[config.mk]
export PLATFORM = ihp-sg13g2
export DESIGN_NAME = wb_burst_master
export DESIGN_NICKNAME = d
export VERILOG_FILES = /design/src/rtl/wb_burst_master_pkg.sv /design/src/rtl/wb_burst_master_watchdog.sv /design/src/rtl/wb_burst_master.sv
export SDC_FILE = /design/constraint.sdc
export NUM_CORES = 1
export LEC_CHECK = 0
export BUFFER_PORTS_ARGS = -buffer_cell sg13g2_buf_2
export CORE_MARGIN = 24
export CORE_UTILIZATION = 40
export CTS_CLUSTER_DIAMETER = 30
export DETAILED_ROUTE_END_ITERATION = 7
export PLACE_DENSITY_LB_ADDON = 0.1
export RECOVER_POWER = 50
export SKIP_LAST_GASP = 1
export SLEW_MARGIN = 30
export SYNTH_ARGS = -nofsm -noshare
export SYNTH_HDL_FRONTEND = slang
export SYNTH_SLANG_ARGS = --single-unit
[constraint.sdc]
create_clock -name wb_clk_i -period 1.5 [get_ports wb_clk_i]
set_clock_uncertainty 0.15 [all_clocks]
set_input_delay 0.15 -clock wb_clk_i [delete_from_list [all_inputs] [get_ports wb_clk_i]]
set_output_delay 0.15 -clock wb_clk_i [all_outputs]
set_load 0.005 [all_outputs]
[src/rtl/wb_burst_master_pkg.sv]
`default_nettype none
// ============================================================================
//  Module   : wb_pkg
//  Purpose  : Shared Wishbone B4 encodings and burst-master state codes.
//  Revision : 1.0  initial release
// ============================================================================
package wb_pkg;

    // Cycle type identifiers driven on wb_cti_o
    localparam logic [2:0] CTI_CLASSIC = 3'b000;
    localparam logic [2:0] CTI_INCR    = 3'b010;
    localparam logic [2:0] CTI_EOB     = 3'b111;

    // Burst type extension: only linear bursts are generated
    localparam logic [1:0] BTE_LINEAR  = 2'b00;

    // Burst-master sequencer states
    localparam logic [1:0] ST_IDLE     = 2'd0;
    localparam logic [1:0] ST_BURST    = 2'd1;
    localparam logic [1:0] ST_DONE     = 2'd2;

endpackage
`default_nettype wire

[src/rtl/wb_burst_master_watchdog.sv]
`default_nettype none
// ============================================================================
//  Module   : wb_ack_watchdog
//  Purpose  : Saturating counter of strobed cycles that saw no acknowledge.
//             o_timeout fires on the cycle the count reaches 2**TO_W-1.
//  Revision : 1.0  initial release
// ============================================================================
module wb_ack_watchdog #(
    parameter int TO_W = 8
) (
    input  logic clk,
    input  logic rst,
    input  logic i_clr,
    input  logic i_en,
    output logic o_timeout
);

    localparam logic [TO_W-1:0] C_MAX = '1;

    logic [TO_W-1:0] r_cnt;

    // Count unacknowledged strobe cycles, holding at the maximum
    always_ff @(posedge clk) begin
        if (rst || i_clr) begin
            r_cnt <= '0;
        end else if (i_en && (r_cnt != C_MAX)) begin
            r_cnt <= r_cnt + 1'b1;
        end
    end

    // The cycle that would take the count to its maximum is the timeout cycle
    assign o_timeout = i_en && !i_clr && (r_cnt == (C_MAX - 1'b1));

endmodule
`default_nettype wire

[src/rtl/wb_burst_master.sv]
`default_nettype none
// ============================================================================
//  Module   : wb_burst_master
//  Purpose  : Wishbone B4 initiator turning queued burst commands into
//             incrementing-address bus cycles, streaming write data in and
//             read data out, with tagged per-command completion.
//  Revision : 1.0  initial release
// ============================================================================
module wb_burst_master
    import wb_pkg::*;
#(
    parameter int DW   = 32,
    parameter int AW   = 32,
    parameter int BL_W = 5,
    parameter int TW   = 8,
    parameter int TO_W = 8
) (
    input  logic            wb_clk_i,
    input  logic            wb_rst_i,
    input  logic            cmd_valid,
    output logic            cmd_ready,
    input  logic            cmd_we,
    input  logic [AW-1:0]   cmd_addr,
    input  logic [BL_W-1:0] cmd_len,
    input  logic [TW-1:0]   cmd_tag,
    input  logic            wdat_valid,
    output logic            wdat_ready,
    input  logic [DW-1:0]   wdat,
    input  logic [DW/8-1:0] wdat_be,
    output logic            rdat_valid,
    output logic [DW-1:0]   rdat,
    output logic            rdat_last,
    output logic            done_valid,
    output logic [TW-1:0]   done_tag,
    output logic            done_err,
    output logic            wb_cyc_o,
    output logic            wb_stb_o,
    output logic            wb_we_o,
    output logic [AW-1:0]   wb_addr_o,
    output logic [DW/8-1:0] wb_sel_o,
    output logic [DW-1:0]   wb_dat_o,
    output logic [2:0]      wb_cti_o,
    output logic [1:0]      wb_bte_o,
    input  logic            wb_ack_i,
    input  logic            wb_err_i,
    input  logic [DW-1:0]   wb_dat_i
);

    localparam int          SW     = DW / 8;
    localparam logic [AW-1:0] C_STEP = AW'(SW);

    logic [1:0]      r_state;
    logic            r_we;
    logic [AW-1:0]   r_addr;
    logic [BL_W-1:0] r_len;
    logic [BL_W-1:0] r_cnt;
    logic [TW-1:0]   r_tag;
    logic            r_err;
    logic            r_rdat_valid;
    logic            r_rdat_last;
    logic [DW-1:0]   r_rdat;

    logic w_burst;
    logic w_stb;
    logic w_last;
    logic w_ack;
    logic w_err;
    logic w_timeout;
    logic w_abort;

    // Writes insert master wait states by dropping stb while data is absent
    assign w_burst = (r_state == ST_BURST);
    assign w_stb   = w_burst && (!r_we || wdat_valid);
    assign w_last  = (r_cnt == r_len);
    // A simultaneous err overrides ack so the beat is never counted
    assign w_err   = w_stb && wb_err_i;
    assign w_ack   = w_stb && wb_ack_i && !wb_err_i;
    assign w_abort = w_err || w_timeout;

    wb_ack_watchdog #(
        .TO_W (TO_W)
    ) u_watchdog (
        .clk       (wb_clk_i),
        .rst       (wb_rst_i),
        .i_clr     (!w_burst || w_ack),
        .i_en      (w_stb && !wb_ack_i),
        .o_timeout (w_timeout)
    );

    // Command sequencer: latch command, walk the beats, report completion
    always_ff @(posedge wb_clk_i) begin
        if (wb_rst_i) begin
            r_state <= ST_IDLE;
            r_we    <= 1'b0;
            r_addr  <= '0;
            r_len   <= '0;
            r_cnt   <= '0;
            r_tag   <= '0;
            r_err   <= 1'b0;
        end else begin
            case (r_state)
                ST_IDLE: begin
                    if (cmd_valid) begin
                        r_state <= ST_BURST;
                        r_we    <= cmd_we;
                        r_addr  <= cmd_addr;
                        r_len   <= cmd_len;
                        r_cnt   <= '0;
                        r_tag   <= cmd_tag;
                        r_err   <= 1'b0;
                    end
                end
                ST_BURST: begin
                    if (w_abort) begin
                        r_state <= ST_DONE;
                        r_err   <= 1'b1;
                    end else if (w_ack) begin
                        r_addr <= r_addr + C_STEP;
                        r_cnt  <= r_cnt + 1'b1;
                        if (w_last) begin
                            r_state <= ST_DONE;
                        end
                    end
                end
                ST_DONE: begin
                    r_state <= ST_IDLE;
                end
                default: begin
                    r_state <= ST_IDLE;
                end
            endcase
        end
    end

    // Read return path: one registered beat per acknowledged read strobe
    always_ff @(posedge wb_clk_i) begin
        if (wb_rst_i) begin
            r_rdat_valid <= 1'b0;
            r_rdat_last  <= 1'b0;
            r_rdat       <= '0;
        end else begin
            r_rdat_valid <= w_ack && !r_we;
            r_rdat_last  <= w_ack && !r_we && w_last;
            if (w_ack && !r_we) begin
                r_rdat <= wb_dat_i;
            end
        end
    end

    assign cmd_ready  = (r_state == ST_IDLE);
    assign wdat_ready = w_ack && r_we;

    assign rdat_valid = r_rdat_valid;
    assign rdat       = r_rdat;
    assign rdat_last  = r_rdat_last;

    assign done_valid = (r_state == ST_DONE);
    assign done_tag   = r_tag;
    assign done_err   = r_err;

    assign wb_cyc_o   = w_burst;
    assign wb_stb_o   = w_stb;
    assign wb_we_o    = w_burst && r_we;
    assign wb_addr_o  = r_addr;
    assign wb_sel_o   = r_we ? wdat_be : {SW{1'b1}};
    assign wb_dat_o   = wdat;
    assign wb_cti_o   = w_burst ? (w_last ? CTI_EOB : CTI_INCR) : CTI_CLASSIC;
    assign wb_bte_o   = BTE_LINEAR;

endmodule
`default_nettype wire
[ihp-sg13g2_excerpts/config.mk]
# From ihp-sg13g2/config.mk (excerpt)
# The design's config.mk overrides what is set with ?=.
export DONT_USE_CELLS += \
sg13g2_lgcp_1 \
sg13g2_sighold \
sg13g2_slgcp_1 \
sg13g2_dfrbp_2
export IO_PLACER_V ?= Metal2
export IO_PLACER_H ?= Metal3
export MIN_ROUTING_LAYER    ?= Metal2
export MAX_ROUTING_LAYER    ?= Metal5
[ihp-sg13g2_excerpts/tech.lef]
# From ihp-sg13g2/lef/sg13g2_tech.lef (excerpt)
LAYER Metal1
  TYPE ROUTING ;
  DIRECTION HORIZONTAL ;
  PITCH 0.42 ;
  WIDTH 0.16 ;
END Metal1
LAYER Metal2
  TYPE ROUTING ;
  DIRECTION VERTICAL ;
  PITCH 0.48 ;
  WIDTH 0.20 ;
END Metal2
LAYER Metal3
  TYPE ROUTING ;
  DIRECTION HORIZONTAL ;
  PITCH 0.42 ;
  WIDTH 0.20 ;
END Metal3
LAYER Metal4
  TYPE ROUTING ;
  DIRECTION VERTICAL ;
  PITCH 0.48 ;
  WIDTH 0.20 ;
END Metal4
LAYER Metal5
  TYPE ROUTING ;
  DIRECTION HORIZONTAL ;
  PITCH 0.42 ;
  WIDTH 0.20 ;
END Metal5
# From ihp-sg13g2/lef/sg13g2_stdcell.lef (excerpt)
SITE CoreSite
  CLASS CORE ;
  SIZE 0.48 BY 3.78 ;
END CoreSite
[ihp-sg13g2_excerpts/setRC.tcl]
# From ihp-sg13g2/setRC.tcl (excerpt)
# Resistance in kohm and capacitance in pF, per um of wire. Final timing uses extracted values instead.
set_layer_rc -layer Metal2 -resistance 2.53519E-03 -capacitance 1.69121E-04
set_layer_rc -layer Metal3 -resistance 1.54329E-03 -capacitance 1.82832E-04
set_layer_rc -layer Metal4 -resistance 6.31424E-04 -capacitance 1.66454E-04
set_layer_rc -layer Metal5 -resistance 6.84051E-04 -capacitance 8.57431E-05
set_wire_rc -signal -resistance 2.07259E-03 -capacitance 1.73072E-04
set_wire_rc -clock -resistance 2.48603E-03 -capacitance 1.44812E-04
[ihp-sg13g2_excerpts/cells.lib]
/* Parts of the Liberty data used for synthesis and timing (excerpt, values as in the source). It
   holds, for a selection of cell families, the type with the most total area after synthesis of run
   1. It also covers part of the worst setup path after synthesis of run 1. Some of that path's arcs
   have their delay table, with only the index points near the path's slews and loads. Of an arc's
   conditions, only those that set its delay on the path are kept. Further tables are examples, with
   their first few index points only. Other cells, attributes and tables are omitted. */
/* ihp-sg13g2/lib/sg13g2_stdcell_typ_1p20V_25C.lib */
library (sg13g2_stdcell_typ_1p20V_25C) {
  delay_model : table_lookup;
  capacitive_load_unit (1,pf);
  leakage_power_unit : "1pW";
  time_unit : "1ns";
  voltage_unit : "1V";
  input_threshold_pct_fall : 50;
  input_threshold_pct_rise : 50;
  nom_temperature : 25;
  nom_voltage : 1.2;
  output_threshold_pct_fall : 50;
  output_threshold_pct_rise : 50;
  slew_lower_threshold_pct_fall : 20;
  slew_lower_threshold_pct_rise : 20;
  slew_upper_threshold_pct_fall : 80;
  slew_upper_threshold_pct_rise : 80;
  operating_conditions (sg13g2_stdcell_typ_1p20V_25C) {
    process : 1;
    temperature : 25;
    voltage : 1.2;
  }
  lu_table_template (TIMING_DELAY_7x7ds1) {
    variable_1 : input_net_transition;
    variable_2 : total_output_net_capacitance;
  }
  power_lut_template (passive_POWER_7x1ds1) {
    variable_1 : input_transition_time;
  }
  cell (sg13g2_a21oi_1) {
    area : 9.072;
    cell_leakage_power : 114.477;
    pin (Y) {
      direction : "output";
      function : "!((A1*A2)+B1)";
    }
    pin (A1) {
      direction : "input";
      capacitance : 0.00301392;
    }
    pin (A2) {
      direction : "input";
      capacitance : 0.00304949;
    }
    pin (B1) {
      direction : "input";
      capacitance : 0.00287829;
    }
  }
  cell (sg13g2_buf_1) {
    area : 7.2576;
    cell_leakage_power : 110.317;
    pin (X) {
      direction : "output";
      function : "A";
    }
    pin (A) {
      direction : "input";
      capacitance : 0.00226339;
    }
  }
  cell (sg13g2_buf_8) {
    area : 23.5872;
    pin (X) {
      direction : "output";
      function : "A";
      timing () {
        related_pin : "A";
        timing_sense : positive_unate;
        timing_type : combinational;
        cell_rise (TIMING_DELAY_7x7ds1) {
          index_1 ("0.0186, 0.0966");
          index_2 ("0.001, 0.1872, 0.312");
          values ( \
            "0.0558704, 0.128711, 0.172578", \
            "0.0936785, 0.167695, 0.211413" \
          );
        }
      }
    }
    pin (A) {
      direction : "input";
      capacitance : 0.00856578;
    }
  }
  cell (sg13g2_dfrbpq_1) {
    area : 48.9888;
    cell_leakage_power : 510.516;
    pin (Q) {
      direction : "output";
      function : "IQ";
    }
    pin (CLK) {
      direction : "input";
      capacitance : 0.00276968;
      internal_power () {
        rise_power (passive_POWER_7x1ds1) {
          index_1 ("0.0186, 0.0966, 0.174");
          values ( \
            "0.0110468, 0.0106605, 0.0106869" \
          );
        }
      }
    }
    pin (D) {
      direction : "input";
      capacitance : 0.00141962;
    }
    pin (RESET_B) {
      direction : "input";
      capacitance : 0.00508666;
    }
    ff (IQ,IQN) {
      clear : "RESET_B'";
      clocked_on : "CLK";
      next_state : "D";
    }
  }
  cell (sg13g2_mux2_1) {
    area : 18.144;
    pin (X) {
      direction : "output";
      function : "(!S*A0)+(S*A1)";
      timing () {
        related_pin : "S";
        timing_sense : negative_unate;
        timing_type : combinational;
        when : "(A0 * !A1)";
        cell_rise (TIMING_DELAY_7x7ds1) {
          index_1 ("0.0186, 0.0966, 0.174");
          index_2 ("0.001, 0.0234");
          values ( \
            "0.115562, 0.184804", \
            "0.148863, 0.218209", \
            "0.169573, 0.238893" \
          );
        }
      }
    }
    pin (A0) {
      direction : "input";
      capacitance : 0.00278055;
    }
    pin (A1) {
      direction : "input";
      capacitance : 0.00288461;
    }
    pin (S) {
      direction : "input";
      capacitance : 0.00505031;
    }
  }
  cell (sg13g2_nand2_1) {
    area : 7.2576;
    cell_leakage_power : 81.2456;
    pin (Y) {
      direction : "output";
      function : "!(A*B)";
    }
    pin (A) {
      direction : "input";
      capacitance : 0.00288593;
    }
    pin (B) {
      direction : "input";
      capacitance : 0.00297812;
    }
  }
  cell (sg13g2_nand4_1) {
    area : 10.8864;
    pin (Y) {
      direction : "output";
      function : "!(A*B*C*D)";
      timing () {
        related_pin : "A";
        timing_sense : negative_unate;
        timing_type : combinational;
        cell_fall (TIMING_DELAY_7x7ds1) {
          index_1 ("0.0186, 0.0966");
          index_2 ("0.001, 0.0234");
          values ( \
            "0.0571422, 0.23621", \
            "0.0832838, 0.269501" \
          );
        }
      }
    }
    pin (A) {
      direction : "input";
      capacitance : 0.00287103;
    }
    pin (B) {
      direction : "input";
      capacitance : 0.00301034;
    }
    pin (C) {
      direction : "input";
      capacitance : 0.00302907;
    }
    pin (D) {
      direction : "input";
      capacitance : 0.00299934;
    }
  }
  cell (sg13g2_nor2_1) {
    area : 7.2576;
    cell_leakage_power : 82.9235;
    pin (Y) {
      direction : "output";
      function : "!(A+B)";
    }
    pin (A) {
      direction : "input";
      capacitance : 0.00304068;
    }
    pin (B) {
      direction : "input";
      capacitance : 0.00291906;
    }
  }
  cell (sg13g2_nor2b_1) {
    area : 9.072;
    pin (Y) {
      direction : "output";
      function : "!(A+!B_N)";
      timing () {
        related_pin : "B_N";
        timing_sense : positive_unate;
        timing_type : combinational;
        cell_rise (TIMING_DELAY_7x7ds1) {
          index_1 ("0.0186, 0.0966");
          index_2 ("0.001, 0.0234");
          values ( \
            "0.0718906, 0.203199", \
            "0.105429, 0.236985" \
          );
        }
      }
    }
    pin (A) {
      direction : "input";
      capacitance : 0.00292348;
    }
    pin (B_N) {
      direction : "input";
      capacitance : 0.00226593;
    }
  }
}
== The excerpt's cells in the synthesized netlist of run 1 ==
Cells by type
  dfrbpq_1: count 96, area of all instances 4702.9 µm²
  nand2_1: count 123, area of all instances 892.7 µm²
  a21oi_1: count 79, area of all instances 716.7 µm²
  buf_1: count 67, area of all instances 486.3 µm²
  nand4_1: count 17, area of all instances 185.1 µm²
  nor2_1: count 25, area of all instances 181.4 µm²
  mux2_1: count 4, area of all instances 72.6 µm²
  nor2b_1: count 5, area of all instances 45.4 µm²
  buf_8: count 1, area of all instances 23.6 µm²
  types not in the excerpt (25): count 200, area of all instances 2102.4 µm²
  total: count 617, area of all instances 9409.0 µm²

== Worst setup path after synthesis of run 1, arc by arc ==
OpenSTA, ideal clock, no wires.
Launch
  path kind: flip-flop to flip-flop
  launch clock arrival: 0.0000 ns
Arcs
  dfrbpq_1: timing arc CLK->Q, edges rise->rise, input slew 0.0000 ns, fanout 2, output load 0.0137 pF, cell delay 0.1843 ns, output arrival 0.1843 ns
  buf_8: timing arc A->X, edges rise->rise, input slew 0.0659 ns, fanout 7, output load 0.0198 pF, cell delay 0.0862 ns, output arrival 0.2705 ns
  nand4_1: timing arc A->Y, edges rise->fall, input slew 0.0256 ns, fanout 3, output load 0.0117 pF, cell delay 0.1454 ns, output arrival 0.4159 ns
  nor4_2: timing arc A->Y, edges fall->rise, input slew 0.1662 ns, fanout 7, output load 0.0207 pF, cell delay 0.2711 ns, output arrival 0.6870 ns
  nand4_1: timing arc C->Y, edges rise->fall, input slew 0.2384 ns, fanout 1, output load 0.0050 pF, cell delay 0.1693 ns, output arrival 0.8562 ns
  mux2_1: timing arc S->X, edges fall->rise, input slew 0.1111 ns, fanout 1, output load 0.0023 pF, cell delay 0.1568 ns, output arrival 1.0130 ns
  nor2b_1: timing arc B_N->Y, edges rise->rise, input slew 0.0297 ns, fanout 1, output load 0.0014 pF, cell delay 0.0791 ns, output arrival 1.0921 ns
End of the path
  data arrival time: 1.0921 ns
  required time: 1.2255 ns
  slack: 0.1334 ns

==> impl_metrics.yaml, run 1 <==
power_and_ir_drop:
  power_switching_w: 0.00111
  p_seq_share_pct: 54.8
  p_leak_nw: 628
  netSwitchingFraction_pct: 16.8
  clockPowerShare_pct: 35.2
  power_density_nw_per_um2: 478
  comb_power_share_pct: 10.0
  ir_worst_vdd_uv: 7030
  power.internal_w: 0.00554
global_routing:
  grt_antenna_before_repair: 0
  grt_pass1_vias: 5488
  grt_util_all_layers_pct: 8.50
  grt_overflow: 0
  grt_max_degree: 17
  grt_pass1_wl_mm: 38.9
logic_synthesis:
  synth.most_common_cell: "nand2_1"
  postSynthCellCount: 617
  synth-seq-area-share_pct: 50.0
  synth_area_um2: 9410
  yosysWarnings: 1
  synth_top_area_share_pct: 50.0
  ys.flop_type: "dfrbpq_1"
  ys_seq_elements: 96
  yosys-top-cells-area: "dfrbpq_1, nand2_1, a21oi_1, buf_1, nand3_1"
  synthTopCellsByCount: "nand2_1, dfrbpq_1, a21oi_1"
  yosysTopAreaCell: "dfrbpq_1"
  yosys.cell_types.count: 34
  syn_area_per_cell_um2: 15.3
detailed_routing:
  drt-initial-drc-count: 231
  vias: 5319
  vias_per_cell: 5.29
  drt_wl_total_mm: 26.2
  post_drt_wl_per_cell_um: 26.0
  postRouteAntennaNets: 0
  first_pass_iters: 5
  drc: 0
setup_path:
  slowest_stage: "or3_1"
  start_kind: "register"
  arrival_ns: 1.47
  crit_path_cell_trace: "nand2b_2 -> buf_2 -> or3_1 -> buf_4 -> buf_1 -> or4_1 -> nand3_1 -> a21oi_1"
  reg2reg_depth: 8
  worstPathRequired_ns: 1.52
  endpoint_kind: "register"
  crit_path_max_incr_delay_ns: 0.21
  path_class: "register to register"
  crit_path_max_fanout: 7
die:
  rows: 39
  coreArea_um2: 22600
  die_y_um: 201
  die_area_um2: 40600
  die_x_um: 201
  initial_core_util_pct: 41.7
  well_tap_count: 0
  ios: 242
run:
  cap_violations: 0
status:
  outcome: "finished, violations left"
  violations: "max-fanout violations"
cts:
  cts_tree: "done"
  clkTransAtPathRegs_ns: 0.03
  cts_root_buffer: "buf_8"
  cts_buffer_depth: 2
  numCtsBuffers: 17
  cts_htree_levels: 4
  clock-sinks: 96
  clkLatencyLatePin_ns: 0.30
worst_hold_path:
  hold_depth: 4
  hold_class: "input port to register"
sta:
  max_slew_margin_pct: 88.5
  fin_crit_ns: 1.45
  final-setup-viol-count: 0
  fanout_violations: 1
  clock.fmax_ghz: 0.691
  maxSlewViolCount: 0
  fin_crit_sh_pct: 96.5
  hold_violations: 0
  tightest_slew_ns: 0.289
cells_and_area:
  n_fill_cell: 1222
  seq_area_um2: 4710
  multi_input_area_um2: 4040
  fin_util_pct: 61.7
  drive_above_1_share_pct: 17.1
  fin_nets: 1127
  n_antenna_cell: 0
  design_area_um2: 13900
  synthToLayoutAreaGrowth_pct: 48.0
placement:
  place_congestion: 0.536
  io_buffers: 175
  post_dp_cell_area_um2: 11800
  dpl.hpwl_mm: 20.7
[cell type report]
type | count | area share [%]
Sequential cell | 96 | 33.8
Multi-Input combinational cell | 423 | 29.0
Timing Repair Buffer | 355 | 26.1
Clock buffer | 17 | 5.38
Tie cell | 98 | 5.11
Inverter | 16 | 0.638
[logic make-up (layout without fill, tap and decap cells)]
group / Yosys count / count (layout) / synth area share (%)
simple gates: 280 / 280 / 26.0
compound gates: 121 / 121 / 12.7
flops: 96 / 96 / 50.0
buf+inv: 96 / 388 / 7.62
xor+xnor: 18 / 18 / 2.78
mux: 4 / 4 / 0.771
other cells: 2 / 98 / 0.154
[power groups by stage]
stage | Sequential [W] | Combinational, W | Clock, W
after global routing | 0.00366 | 0.000736 | 0.00246
after CTS | 0.00365 | 0.000663 | 0.00240
after global placement | 0.00368 | 0.000523 | 0
after floorplan | 0.00367 | 0.000271 | 0
after detailed placement | 0.00368 | 0.000531 | 0
final | 0.00365 | 0.000665 | 0.00234
[critical path: cells and delay by family (launching register included)]
kind	cells	cell delay, ns
AO/OA/AOI/OAI	1	0.07
AND/OR/NAND/NOR	4	0.60
flip-flops	1	0.18
buffers and inverters	3	0.32
[state kept, by name, summed over array words and instances, names as in the netlist]
signal,cells
r_len,5
r_state,2
r_cnt,5
rdat_last,1
u_watchdog.r_cnt,8
rdat_valid,1
done_tag,8
rdat,32
r_we,1
done_err,1
wb_addr_o,32
[routing by layer]
metal   track usage (%)  up-vias  wire length (um)
Metal1                -     2833                 -
Metal2             21.9     2346             14600
Metal3             12.8      140             10800
Metal4            0.376        0               736
Metal5                0        -                 0
[placed cells by master, fill, tap and decap left out, types with 6 or more instances in the layout]
master / n
buf_2: 128
buf_8: 6
nand4_1: 17
nor3_1: 17
dfrbpq_1: 94
and2_1: 18
nor2_1: 23
o21ai_1: 14
inv_1: 15
xor2_1: 8
nand2b_1: 12
buf_1: 139
tiehi: 96
a221oi_1: 8
a21o_1: 8
buf_16: 16
nor4_1: 7
nor4_2: 6
a21oi_1: 79
a22oi_1: 12
xnor2_1: 10
nand3_1: 25
dlygate4sd3_1: 78
nand2_1: 122
[timing repair]
action,CTS,global route
hold buffers,78,0
endpoints found under the hold margin,77,0
setup buffers,3,13
gates cloned,0,0
resized for setup,4,22
pin swaps,1,9
endpoints found under the setup margin,3,54
[final timing paths]
| kind | end | from | slack, ns |
|---|---|---|---|
| min | wb_addr_o[31]$_SDFFE_PP0P_ | cmd_addr[31] | 0.05 |
| min reg2reg | rdat[31]$_SDFFE_PP0P_ | rdat[31]$_SDFFE_PP0P_ | 0.14 |
| max | wb_addr_o[22]$_SDFFE_PP0P_ | r_state[1]$_SDFFE_PP0P_ | 0.05 |
| max reg2reg | wb_addr_o[22]$_SDFFE_PP0P_ | r_state[1]$_SDFFE_PP0P_ | 0.05 |
[through the flow]
stage                     total power (W)  setup WS (ns)  hold WS [ns]  cells  setup TNS [ns]
after floorplan                   0.00394          0.133         0.106    713               0
after global placement            0.00420         0.0940         0.134    894               0
after detailed placement          0.00421         0.0426         0.141    894               0
after CTS                         0.00671        0.00443        0.0256    992               0
after global routing              0.00686       -0.00834        0.0587   1005        -0.00839
final                             0.00665         0.0521        0.0534   1005               0
No activity file was read; power rests on OpenSTA's default activity.
==> run 2: changes to the inputs <==
==> constraint.sdc (replaced) <==
create_clock -name wb_clk_i -period 1.5 [get_ports wb_clk_i]
set_clock_uncertainty 0.15 [all_clocks]
set_input_delay 0.3 -clock wb_clk_i [delete_from_list [all_inputs] [get_ports wb_clk_i]]
set_output_delay 0.3 -clock wb_clk_i [all_outputs]
set_load 0.005 [all_outputs]
==> run 2 against run 1 <==
The flow finishes with violations (max-fanout violations, negative setup slack). Critical path depth shrank 3. Clock power about the same. Fmax fell by 3.5%. Count of clock-buffer cells in the layout unchanged. First-iteration DRC count rose by 20%. Die area stayed put. Setup slack got worse by 0.053 ns. Critical path type is now register to primary output. Highest routed layer is now Metal5.
==> impl_metrics.yaml, run 2 (synthesis results as in run 1) <==
detailed_routing:
  vias: 5180
  postRouteAntennaNets: 0
  wl_metal2_mm: 13.7
  vias_per_cell: 5.45
  routed-wl-metal3_mm: 10.8
  drt_wl_total_mm: 25.5
  post_drt_wl_per_cell_um: 26.8
  drc: 0
  drt-initial-drc-count: 278
  first_pass_iters: 4
  wl_metal4_um: 888
cts:
  cts_root_buffer: "buf_8"
  clkLatencyLatePin_ns: 0.30
  clkTransAtPathRegs_ns: 0.03
  clock-sinks: 96
  cts_tree: "done"
  cts_htree_levels: 4
  cts_buffer_depth: 2
  numCtsBuffers: 17
placement:
  place_inst: 901
  io_buffers: 175
  place_ws_ns: -0.0665
  dpl.hpwl_mm: 20.7
  place_congestion: 0.547
  post_dp_cell_area_um2: 11900
sta:
  fin_crit_sh_pct: 100
  fin_crit_ns: 1.50
  final-setup-viol-count: 1
  fanout_violations: 1
  setup_slack_ns: -0.00108
  hold_violations: 0
  clock.fmax_ghz: 0.666
  rsz0062_at_grt: "true"
  max_slew_margin_pct: 90.4
  maxSlewViolCount: 0
  tightest_slew_ns: 0.240
die:
  die_y_um: 201
  die_x_um: 201
  die_area_um2: 40600
  ios: 242
  rows: 39
  initial_core_util_pct: 41.7
  coreArea_um2: 22600
  well_tap_count: 0
cells_and_area:
  drive_above_1_share_pct: 18.2
  synthToLayoutAreaGrowth_pct: 37.3
  final_cell_mix: "buf_1, nand2_1, buf_2, tiehi, dfrbpq_1"
  n_antenna_cell: 0
  final_common_cell: "buf_1"
  fin_nets: 1073
  design_area_um2: 12900
  final_cells: 951
global_routing:
  grt_overflow: 0
  grt_util_all_layers_pct: 8.15
  grt_max_degree: 17
  metal2_usage_pct: 20.4
  grt_antenna_before_repair: 0
  grt_pass1_vias: 5307
  grt_pass1_wl_mm: 37.1
  top_usage_layer: "Metal2"
  use_metal4_pct: 0.398
  use_metal3_pct: 12.7
power_and_ir_drop:
  p_leak_nw: 657
  ir_worst_vdd_uv: 18500
  power_density_nw_per_um2: 510
worst_hold_path:
  hold_class: "input port to register"
  hp-start: "wb_dat_i[13]"
setup_path:
  start_kind: "register"
  path_class: "register to primary output"
  crit_path_max_fanout: 2
  arrival_ns: 1.05
  crit_start: "r_len[0]$_SDFFE_PP0P_"
  worstPathRequired_ns: 1.05
  reg2reg_from: "r_state[1]$_SDFFE_PP0P_"
  endpoint_kind: "primary output"
run:
  cap_violations: 0
status:
  outcome: "finished, violations left"
  violations: "max-fanout violations, negative setup slack"
[run 2: layer usage]
layer   up-vias  part of all wire (%)
Metal3      155                    43
Metal4        2                   3.5
Metal5        -                0.0078
Metal2     2301                    54
Metal1     2722                     -
[run 2: path summary, 6_finish.rpt]
path / endpoint / slack, ns / depth (start not counted)
max: wb_cti_o[2] / -0.001 / 5
min: rdat[13]$_SDFFE_PP0P_ / 0.02 / 3
max reg2reg: wb_addr_o[19]$_SDFFE_PP0P_ / 0.03 / 9
min reg2reg: rdat[4]$_SDFFE_PP0P_ / 0.15 / 2
[run 2: layout make-up]
type | count | area, um2
repair buffers | 301 | 2650
fillers | 1341 | 9650
clock buffers | 17 | 749
flip-flops and latches | 96 | 4720
inverters | 16 | 88.9
tie cells | 98 | 711
multi-input cells | 423 | 4010
[run 2: what timing repair did]
item	in CTS	in global routing
resized for setup	10	14
hold buffers	3	3
setup buffers	18	12
endpoints found under the setup margin	5	36
pin swaps	5	16
hold endpoints to repair	3	3
[run 2: report_power, final]
part           switching [W]  total [W]  internal (W)
registers          0.0000536    0.00365       0.00360
clock network       0.000766    0.00236       0.00160
logic               0.000303   0.000568      0.000265
[run 2: critical path: stages, from the launching register on]
cell	delay, ns
dfrbpq_2	0.19
xnor2_1	0.09
nand3_1	0.13
or3_1	0.17
nor2_2	0.08
buf_2	0.10
[run 2: metrics by stage]
step	TNS [ns]	total power (W)	utilization [%]	hold WS [ns]
final	-0.00108	0.00658	57.2	0.0201
after global routing	-1.64	0.00679	57.2	0.00103
after CTS	-0.191	0.00664	57.0	0.00172
after detailed placement	-0.460	0.00422	52.7	0.141
after global placement	-0.0534	0.00421	52.7	0.135
after floorplan	0	0.00394	-	0.126
==> run 3: changes to the inputs <==
--- a/config.mk
+++ b/config.mk
@@ -16,4 +16,5 @@
 export SLEW_MARGIN = 30
 export SYNTH_ARGS = -nofsm -noshare
 export SYNTH_HDL_FRONTEND = slang
+export SYNTH_HIERARCHICAL = 1
 export SYNTH_SLANG_ARGS = --single-unit
==> run 3 against run 2 <==
The run still ends with max-fanout violations, negative setup slack unresolved. Combinational power rose by 22%. Via count rose by 0.46%. Design area rose by 3.9%.
==> impl_metrics.yaml, run 3 <==
placement:
  io_buffers: 175
  place_congestion: 0.543
  post_dp_cell_area_um2: 12000
  dpl.hpwl_mm: 20.4
power_and_ir_drop:
  design_power_total_w: 0.00670
  power_density_nw_per_um2: 499
  p_leak_nw: 634
  ir_worst_vdd_uv: 7640
sta:
  fin_crit_ns: 1.69
  clock.fmax_ghz: 0.591
  fanout_violations: 1
  tightest_slew_ns: 0.274
  hold_violations: 0
  maxSlewViolCount: 0
  max_slew_margin_pct: 89.1
  fin_crit_sh_pct: 113
  setup_slack_ns: -0.193
  rsz0062_at_grt: "true"
  final-setup-viol-count: 40
logic_synthesis:
  ys_seq_elements: 96
  synth-seq-area-share_pct: 50.6
  syn_area_per_cell_um2: 15.3
  yosys.cell_types.count: 29
  yosysTopAreaCell: "dfrbpq_1"
  synth_area_um2: 9290
  ys.flop_type: "dfrbpq_1"
  yosysWarnings: 4
  synth_top_area_share_pct: 50.6
  yosys-top-cells-area: "dfrbpq_1, nand2_1, a21oi_1, buf_1, nand3_1"
  postSynthCellCount: 608
  synthTopCellsByCount: "nand2_1, dfrbpq_1, a21oi_1"
  synth.most_common_cell: "nand2_1"
die:
  die_x_um: 200
  initial_core_util_pct: 41.4
  well_tap_count: 0
  die_area_um2: 40200
  ios: 242
  coreArea_um2: 22400
  die_y_um: 200
  rows: 39
setup_path:
  worstPathRequired_ns: 1.52
  crit_path_max_fanout: 8
  reg2reg_depth: 14
  worstReg2RegEnd: "wb_addr_o[10]$_SDFFE_PP0P_"
  reg2reg_from: "r_state[1]$_SDFFE_PP0P_"
  arrival_ns: 1.72
  rrSetupSlack_ns: -0.19
  start_kind: "register"
  endpoint_kind: "register"
  path_class: "register to register"
global_routing:
  grt_pass1_wl_mm: 37.2
  grt_overflow: 0
  grt_pass1_vias: 5525
  grt_util_all_layers_pct: 8.28
  grt_max_degree: 17
  use_metal3_pct: 12.6
  grt_antenna_before_repair: 0
  use_metal4_pct: 0.378
  metal2_usage_pct: 21.1
  top_usage_layer: "Metal2"
cells_and_area:
  drive_above_1_share_pct: 21.6
  final_cell_mix: "buf_1, buf_2, nand2_1, tiehi, dfrbpq_1"
  fin_nets: 1101
  final_common_cell: "buf_1"
  synthToLayoutAreaGrowth_pct: 44.5
  n_antenna_cell: 0
  design_area_um2: 13400
detailed_routing:
  wl_metal2_mm: 14.2
  post_drt_wl_per_cell_um: 25.7
  vias_per_cell: 5.32
  drc: 0
  drt-initial-drc-count: 300
  postRouteAntennaNets: 0
  wl_metal4_um: 659
  routed-wl-metal3_mm: 10.3
  vias: 5204
  first_pass_iters: 4
  drt_wl_total_mm: 25.2
status:
  outcome: "finished, violations left"
  violations: "max-fanout violations, negative setup slack"
cts:
  cts_htree_levels: 4
  clock-sinks: 96
  clkTransAtPathRegs_ns: 0.03
  cts_buffer_depth: 2
  cts_root_buffer: "buf_8"
  clkLatencyLatePin_ns: 0.30
  cts_tree: "done"
  numCtsBuffers: 17
worst_hold_path:
  hp-start: "wb_dat_i[18]"
  min_to: "rdat[18]$_SDFFE_PP0P_"
  hold_class: "input port to register"
  hold_depth: 3
run:
  cap_violations: 0
-- run 3: cell types whose count changed after synthesis, sizes merged, moves of 5 or more --
cell	change
and2	-7
a22oi	+5
o21ai	+7
nor3	-6
-- run 3: area by class of cell --
cell class | count | area [um2]
inverter | 16 | 94.3
sequential | 96 | 4710
clock buffer | 17 | 749
fill | 1282 | 9010
tie | 98 | 711
timing repair buffer | 335 | 3190
multi-input combinational | 417 | 3970
-- run 3: critical path: stages (launching register included) --
cell and delay, ns:
dfrbpq_1 0.17, nand2b_2 0.12, inv_4 0.04, buf_8 0.07, buf_1 0.07, nand2_2 0.05
nor4_2 0.17, a21o_1 0.13, buf_2 0.09, nand2_2 0.05, o21ai_1 0.07, buf_8 0.14
buf_1 0.08, a22oi_1 0.07, a21oi_1 0.07
-- run 3: per-stage QoR --
stage | setup TNS (ns) | hold slack, ns | setup slack, ns | util [%] | cells
after floorplan | -4.36 | 0.128 | -0.164 | - | 703
after global placement | -5.78 | 0.135 | -0.189 | 53.6 | 916
after detailed placement | -8.26 | 0.142 | -0.248 | 53.6 | 917
after CTS | -4.07 | 0.000770 | -0.161 | 59.1 | 967
after global routing | -8.72 | 0.00460 | -0.276 | 59.8 | 979
final | -4.93 | 0.0204 | -0.193 | 59.8 | 979
-- run 3: where the power goes --
group          internal [W]  total [W]  switching [W]
sequential          0.00360    0.00365      0.0000511
combinational      0.000353   0.000694       0.000340
clock               0.00160    0.00235       0.000756
total               0.00555    0.00670        0.00115
-- run 3: kinds of logic (layout without fill, tap and decap cells) --
logic type	Yosys count	count (layout)	share of synthesized area (%)
AO/OA/AOI/OAI	131	131	13.7
buffers and inverters	92	368	7.73
other	3	98	0.234
multiplexers	1	1	0.195
AND/OR/NAND/NOR	262	262	23.9
flip-flops	96	96	50.6
XOR/XNOR	23	23	3.59
-- run 3: repair_timing --
action,in CTS,in global routing
resized for setup,25,25
hold buffers,9,2
endpoints found under the setup margin,38,84
pin swaps,11,19
setup buffers,24,16
hold endpoints to repair,9,2
cloned,0,0
-- run 3: worst max path at each step --
stage / from / endpoint / slack (ns)
after floorplan: r_state[1]$_SDFFE_PP0P_ / wb_addr_o[25]$_SDFFE_PP0P_ / -0.16
after global placement: wdat_valid / wb_addr_o[9]$_SDFFE_PP0P_ / -0.19
after CTS: r_state[1]$_SDFFE_PP0P_ / wdat_ready / -0.16
after detailed placement: wdat_valid / wb_addr_o[22]$_SDFFE_PP0P_ / -0.25
final: r_state[1]$_SDFFE_PP0P_ / wb_addr_o[10]$_SDFFE_PP0P_ / -0.19
after global routing: u_watchdog/r_cnt[7]$_SDFFE_PP0P_ / r_cnt[0]$_SDFFE_PP0P_ / -0.28
-- run 3: routing by layer --
layer	up-vias	part of all wire, %
Metal1	2755	-
Metal2	2345	56
Metal3	104	41
Metal4	0	2.6
Metal5	-	0
